--- config.mk ---
export PLATFORM = ihp-sg13g2
export DESIGN_NAME = dmem_arbiter
export DESIGN_NICKNAME = d
export VERILOG_FILES = /design/src/rtl/dmem_arbiter.sv
export SDC_FILE = /design/constraint.sdc
export NUM_CORES = 1
export LEC_CHECK = 0
export BUFFER_PORTS_ARGS = -buffer_cell sg13g2_buf_2
export CORE_MARGIN = 20
export CORE_UTILIZATION = 32
export DETAILED_ROUTE_END_ITERATION = 6
export GPL_TIMING_DRIVEN = 0
export PLACE_DENSITY = 0.63
export SETUP_SLACK_MARGIN = 0.02
export SYNTH_ARGS = -nofsm -noshare
export SYNTH_HDL_FRONTEND = slang
export SYNTH_SLANG_ARGS = --single-unit
--- constraint.sdc ---
create_clock -name clock -period 2.48 [get_ports clock]
set_input_delay 0.124 -clock clock [delete_from_list [all_inputs] [get_ports clock]]
set_output_delay 0.124 -clock clock [all_outputs]
set_load 0.01 [all_outputs]
--- src/rtl/dmem_arbiter.sv ---
// dmem_arbiter: shares a single-port synchronous data memory between the core MEM stage and a read-only debug port
module dmem_arbiter #(
  parameter int ADDR_WIDTH = 32,
  parameter int DATA_WIDTH = 32,
  parameter int MAX_WAIT   = 4
) (
  input  logic                  clock,
  input  logic                  reset,
  input  logic                  core_req,
  input  logic                  core_we,
  input  logic [ADDR_WIDTH-1:0] core_addr,
  input  logic [DATA_WIDTH-1:0] core_wdata,
  output logic                  core_stall,
  output logic [DATA_WIDTH-1:0] core_rdata,
  output logic                  core_rvalid,
  input  logic                  dbg_req,
  input  logic [ADDR_WIDTH-1:0] dbg_addr,
  output logic                  dbg_gnt,
  output logic [DATA_WIDTH-1:0] dbg_rdata,
  output logic                  dbg_valid,
  output logic                  mem_en,
  output logic                  mem_we,
  output logic [ADDR_WIDTH-1:0] mem_addr,
  output logic [DATA_WIDTH-1:0] mem_wdata,
  input  logic [DATA_WIDTH-1:0] mem_rdata
);
  typedef enum logic [1:0] {R_NONE, R_CORE, R_DBG} ret_t;
  localparam logic [3:0] MAX_CNT = 4'(MAX_WAIT);
  ret_t       ret_state;
  logic [3:0] wait_cnt;
  logic       debug_wins;
  logic       core_wins;
  // Grant decision and access routing; every output is forced low while reset is held
  always_comb begin
    debug_wins  = dbg_req & (~core_req | (wait_cnt == MAX_CNT));
    core_wins   = core_req & ~debug_wins;
    dbg_gnt     = ~reset & debug_wins;
    core_stall  = ~reset & core_req & debug_wins;
    mem_en      = ~reset & (debug_wins | core_wins);
    mem_we      = ~reset & core_wins & core_we;
    mem_addr    = reset ? '0 : debug_wins ? dbg_addr : core_wins ? core_addr : '0;
    mem_wdata   = (~reset & core_wins) ? core_wdata : '0;
    core_rvalid = ret_state == R_CORE;
    core_rdata  = core_rvalid ? mem_rdata : '0;
  end
  // Return-owner tracking, starvation counter and the registered debug readout
  always_ff @(posedge clock or posedge reset) begin
    if (reset) begin
      ret_state <= R_NONE;
      wait_cnt  <= '0;
      dbg_rdata <= '0;
      dbg_valid <= 1'b0;
    end else begin
      ret_state <= debug_wins ? R_DBG : (core_wins & ~core_we) ? R_CORE : R_NONE;
      wait_cnt  <= (~dbg_req | debug_wins) ? 4'd0 :
                   (core_wins & (wait_cnt < MAX_CNT)) ? wait_cnt + 4'd1 : wait_cnt;
      dbg_valid <= ret_state == R_DBG;
      if (ret_state == R_DBG) dbg_rdata <= mem_rdata;
    end
  end
endmodule

==> flow_metrics.env, run 1 <==
export IMPL_wl_per_cell_um=31.8
export IMPL_cts_inserted_buffers=9
export IMPL_cts_resized=0
export IMPL_path_cells="nor2b_1, buf_2, buf_8, buf_1, buf_8, buf_1, a21o_1, nand4_1, buf_2"
export IMPL_grt_first_pass_wirelength_um=36700
export IMPL_fin_worst_skew_ns=0.00101
export IMPL_dp_cells=778
export IMPL_vias=4853
export IMPL_place_gp_congestion=0.631
export IMPL_ant_nets=0
export IMPL_synth_main_ff_cell="dfrbpq_1"
export IMPL_clkLatencyLatePin_ns=0.17
export IMPL_critPathLaunchType="register"
export IMPL_clk_pin_slew_ns=0.03
export IMPL_io_buffers=263
export IMPL_tap_cells=0
export IMPL_core_area_um2=19300
export IMPL_antenna_found_initial=0
export IMPL_viasPerCell=6.16
export IMPL_min_from="core_we"
export IMPL_cts_tree="built"
export IMPL_syn_area_per_cell_um2=14.2
export IMPL_diodes=0
export IMPL_design_area_um2=9510
export IMPL_cts_sinks=39
export IMPL_num_rows=36
export IMPL_critPathMaxFanout=8
export IMPL_r2r_start="ret_state[1]$_DFF_PP0_"
export IMPL_synth_top_area_share_pct=29.5
export IMPL_stdcell_count=788
export IMPL_slew_headroom_pct=90.1
export IMPL_startpoint="wait_cnt[2]$_DFFE_PP0P_"
export IMPL_yosysSeqAreaShare_pct=29.5
export IMPL_hold_viol=0
export IMPL_setup_tns_ns=0
export IMPL_status="finished clean"
export IMPL_maxSlewViolCount=0
export IMPL_post_cts_repair_setup_buffers=0
export IMPL_place_area_um2=9290
export IMPL_finalNetCount=922
export IMPL_powerDensity_nw_per_um2=206
export IMPL_dr_pass1_iters=4
export IMPL_die_y_um=182
export IMPL_yosysTopAreaCell="dfrbpq_1"
export IMPL_drive_above_1_share_pct=40.9
export IMPL_yosysMostFrequentCell="nand3_1"
export IMPL_drt_total_wl_um=25100
export IMPL_die_w_um=182
export IMPL_drtIter0Drc=284
export IMPL_cts_max_level=3
export IMPL_cp_slowest_stage_delay_ns=0.21
export IMPL_cp_top_family="buffers and inverters"
export IMPL_grt_max_degree=9
export IMPL_syn_num_nets=588
export IMPL_ys_ff_latch=39
export IMPL_power_mw=1.95
export IMPL_ys_types=23
export IMPL_dieArea_um2=33200
export IMPL_hp_class="input port to register"
export IMPL_rsz0062_at_grt="no"
export IMPL_fin_crit_sh_pct=68.7
export IMPL_min_period_ns=1.70
export IMPL_dp_final_hpwl_um=21500
export IMPL_cp_slowest_cell="buf_1"
export IMPL_power_leakage_nw=668
export IMPL_overflow=0
export IMPL_setup_viol=0
export IMPL_maxCapViolations=0
export IMPL_critical_path_required_ns=2.36
export IMPL_area_delta_synth_final_pct=47.0
export IMPL_synth_warnings=1
export IMPL_grt_pass1_vias=4889
export IMPL_synth_area_um2=6470
export IMPL_synth_common_cells="nand3_1, nand4_1, dfrbpq_1"
export IMPL_worst_path_buf_inv=6
export IMPL_max_clock_path_buffers=2
export IMPL_synthCells=455
export IMPL_tightest_slew_ns=0.249
export IMPL_cts_root_buffer="buf_8"
export IMPL_end_kind="primary output"
export IMPL_start_util_pct=33.6
export IMPL_path_class="register to primary output"
export IMPL_fanout_violations=0
export IMPL_ys_top_cells_by_area="dfrbpq_1, nand4_1, nand3_1"
export IMPL_worst_ir_drop_vdd_mv=5.56
export IMPL_ctsHoldBuffers=0
export IMPL_drcViolationCount=0
export IMPL_max_freq_ghz=0.587
export IMPL_ios=267
export IMPL_cp_arrival_ns=1.58
export IMPL_grtUsageTotal_pct=9.74
worst paths after layout:
kind                                        endpoint  slack, ns  cells after the start
setup reg to reg           dbg_rdata[19]$_DFFE_PP0P_       1.40                      5
hold / removal                ret_state[0]$_DFF_PP0_       0.08                      2
max in group asynchronous   dbg_rdata[0]$_DFFE_PP0P_       1.00                      8
hold reg to reg            dbg_rdata[15]$_DFFE_PP0P_       0.31                      1
setup / recovery                        mem_addr[23]       0.78                      9
min in group asynchronous  dbg_rdata[27]$_DFFE_PP0P_       0.84                      6
flip-flops by register name (all words and copies together) (netlist names):
register	cells
dbg_valid	1
ret_state	2
wait_cnt	4
dbg_rdata	32
kinds of logic after synthesis:
family	count (synthesis)	synth area share [%]
xor gates and xnor gates	1	0.224
and+or+nand+nor	244	38.7
DFF	39	29.5
buffers and inverters	100	15.2
AOI/OAI and AO/OA	39	7.32
muxes	32	8.97
layout by cell type, fill, tap and decap left out:
| cell | n |
|---|---|
| a21o_1 | 33 |
| a21oi_1 | 4 |
| and2_1 | 32 |
| and3_1 | 2 |
| buf_1 | 75 |
| buf_2 | 289 |
| buf_4 | 9 |
| buf_8 | 22 |
| dfrbpq_1 | 39 |
| inv_1 | 37 |
| inv_2 | 1 |
| mux2_1 | 32 |
| nand2_1 | 2 |
| nand3_1 | 65 |
| nand3b_1 | 32 |
| nand4_1 | 64 |
| nor2_1 | 3 |
| nor2_2 | 1 |
| nor2b_1 | 7 |
| nor3_1 | 3 |
| nor4_1 | 33 |
| o21ai_1 | 2 |
| xnor2_1 | 1 |
cell type report:
class | count | area (um2)
buffer | 63 | 782
clock buffer | 9 | 212
clock inverter | 1 | 5.44
fill | 1204 | 9760
inverter | 37 | 203
multi-input combinational | 316 | 3570
sequential | 39 | 1910
timing repair buffer | 323 | 2820
power by group:
| group | switching, mW | internal [mW] |
|---|---|---|
| Sequential | 0.0291 | 0.962 |
| Combinational | 0.264 | 0.271 |
| Clock | 0.161 | 0.267 |
| Total | 0.454 | 1.50 |
layer usage:
metal | vias to the layer above | global-route usage [%] | wire length, um
Metal5 | - | 0 | 14
Metal4 | 2 | 0.579 | 1050
Metal3 | 157 | 15.6 | 11800
Metal2 | 2334 | 23.7 | 12200
Metal1 | 2360 | - | -
through the flow:
step / utilization (%) / hold WS (ns) / worst slack [ns]
floorplan: - / 0.182 / 1.38
global placement: 46.0 / 0.255 / 1.06
detailed placement: 48.2 / 0.257 / 0.813
CTS: 49.4 / 0.0780 / 0.749
global route: 49.4 / 0.0772 / 0.619
finish: 49.4 / 0.0818 / 0.776
No activity file was read; power rests on OpenSTA's default activity.
==> inputs of run 2 (changes only) <==
Settings changed: PLACE_DENSITY 0.63 to 0.66.
Clock period 2.48 ns to 1.4 ns, I/O delays scaled along.
==> flow_metrics.env, run 2 (synthesis results as in run 1) <==
export IMPL_clkLatencyLatePin_ns=0.17
export IMPL_final_common_cell="buf_2"
export IMPL_cp_slowest_stage_delay_ns=0.19
export IMPL_slew_headroom_pct=90.5
export IMPL_io_buffers=263
export IMPL_drt_total_wl_um=24800
export IMPL_drive_above_1_share_pct=43.5
export IMPL_drtIter0Drc=254
export IMPL_critPathCapture="mem_wdata[21]"
export IMPL_hold_viol=0
export IMPL_r2r_cells=5
export IMPL_cpMostUsedCell="buf_8"
export IMPL_area_delta_synth_final_pct=49.4
export IMPL_largest_register_ff_count=32
export IMPL_max_freq_ghz=0.780
export IMPL_ios=267
export IMPL_min_period_ns=1.28
export IMPL_max_clock_path_buffers=2
export IMPL_grt_max_degree=11
export IMPL_dp_slack_ns=-0.148
export IMPL_wl_metal2_um=12600
export IMPL_critPathMaxFanout=8
export IMPL_vias=4772
export IMPL_path_class="register to primary output"
export IMPL_overflow=0
export IMPL_status="finished clean"
export IMPL_viasPerCell=6.04
export IMPL_critical_path_required_ns=1.33
export IMPL_dr_pass1_iters=4
export IMPL_final_cell_mix="buf_2, nand3_1, nand4_1, buf_1, dfrbpq_1"
export IMPL_reg2reg_slack_ns=0.34
export IMPL_place_gp_congestion=0.623
export IMPL_wl_per_cell_um=31.3
export IMPL_maxCapViolations=0
export IMPL_worst_ir_drop_vdd_mv=14.1
export IMPL_grtUsageTotal_pct=9.50
export IMPL_cts_tree="built"
export IMPL_end_kind="primary output"
export IMPL_drcViolationCount=0
export IMPL_place_area_um2=9280
export IMPL_cts_root_buffer="buf_8"
export IMPL_diodes=0
export IMPL_dp_final_hpwl_um=21200
export IMPL_wl_metal4_um=1020
export IMPL_start_util_pct=33.6
export IMPL_finalNetCount=924
export IMPL_final_seq_area_um2=1910
export IMPL_clk_pin_slew_ns=0.03
export IMPL_grt_first_pass_wirelength_um=35700
export IMPL_maxSlewViolCount=0
export IMPL_ant_nets=0
export IMPL_fin_ws_ns=0.117
export IMPL_critPathLaunchType="register"
export IMPL_die_y_um=182
export IMPL_fillers=1190
export IMPL_power_leakage_nw=664
export IMPL_setup_viol=0
export IMPL_powerDensity_nw_per_um2=360
export IMPL_dieArea_um2=33200
export IMPL_cts_sinks=39
export IMPL_fanout_violations=0
export IMPL_grt_pass1_vias=4738
export IMPL_metal3_length_um=11100
export IMPL_hp_class="input port to register"
export IMPL_tightest_slew_ns=0.238
export IMPL_die_w_um=182
export IMPL_r2r_start="ret_state[1]$_DFF_PP0_"
export IMPL_cts_max_level=3
export IMPL_path_cells="nor2b_2, buf_8, and3_1, buf_4, buf_8, buf_1, nor4_1, buf_2"
export IMPL_cts_inserted_buffers=9
export IMPL_startpoint="wait_cnt[2]$_DFFE_PP0P_"
export IMPL_largest_register="dbg_rdata"
export IMPL_core_area_um2=19300
export IMPL_multiInputGateArea_um2=3600
export IMPL_fin_worst_skew_ns=0.00110
export IMPL_reg_largest_list="dbg_rdata x32, wait_cnt x4, ret_state x2"
export IMPL_timing_rr_end="dbg_rdata[31]$_DFFE_PP0P_"
export IMPL_rsz0062_at_grt="no"
export IMPL_tap_cells=0
export IMPL_fin_crit_sh_pct=91.6
export IMPL_top_layer_used="Metal5"
export IMPL_ctsHoldBuffers=0
export IMPL_num_rows=36
export IMPL_design_area_um2=9670
export IMPL_cp_slowest_cell="dfrbpq_2"
export IMPL_hold_path_depth=2
export IMPL_cp_arrival_ns=1.21
export IMPL_antenna_found_initial=0
==> run 2: critical path, delay by kind of cell, from the launching register on <==
| family | cells | cell delay [ns] |
|---|---|---|
| simple gates | 3 | 0.32 |
| buf+inv | 5 | 0.54 |
| flops | 1 | 0.19 |
==> run 2: power by group <==
| group | internal (mW) | switching [mW] |
|---|---|---|
| registers | 1.70 | 0.0508 |
| clock network | 0.473 | 0.289 |
| logic | 0.491 | 0.467 |
==> run 2: metrics by stage <==
stage | hold WS (ns) | util, % | cells | setup TNS (ns) | power [mW]
3_5_place_dp | 0.207 | 48.2 | 777 | -3.21 | 2.71
3_3_place_gp | 0.204 | 46.0 | 718 | 0 | 2.65
5_1_grt | 0.0251 | 50.2 | 790 | 0 | 3.61
4_1_cts | 0.0254 | 49.5 | 787 | 0 | 3.48
6_report | 0.0303 | 50.2 | 790 | 0 | 3.47
2_1_floorplan | 0.128 | - | 455 | 0 | 2.18
==> run 2: final cells by class <==
cell class	instances	area share, %
plain buffers	63	8.24
clock buffers	9	2.20
clock inverters	1	0.0563
inverters	37	2.10
multi-input cells	316	37.2
flip-flops and latches	39	19.8
repair buffers	325	30.4
==> run 2: worst min-delay path by stage <==
stage / from / to / slack [ns]
after floorplan: core_we / ret_state[0]$_DFF_PP0_ / 0.13
after global placement: core_we / ret_state[0]$_DFF_PP0_ / 0.20
after global routing: core_we / ret_state[0]$_DFF_PP0_ / 0.03
after CTS: core_we / ret_state[0]$_DFF_PP0_ / 0.03
after detailed placement: core_we / ret_state[0]$_DFF_PP0_ / 0.21
final: core_we / ret_state[0]$_DFF_PP0_ / 0.03
==> run 2: repair_timing <==
| item | CTS | global route |
|---|---|---|
| setup buffers | 0 | 2 |
| pin swaps | 1 | 3 |
| gates resized for setup | 15 | 18 |
| endpoints found under the setup margin | 30 | 45 |
==> run 2: per-layer routing <==
metal,global-route usage [%],up-vias
Metal3,14.7,198
Metal4,0.216,6
Metal1,-,2354
Metal2,24.1,2214
Metal5,0,-
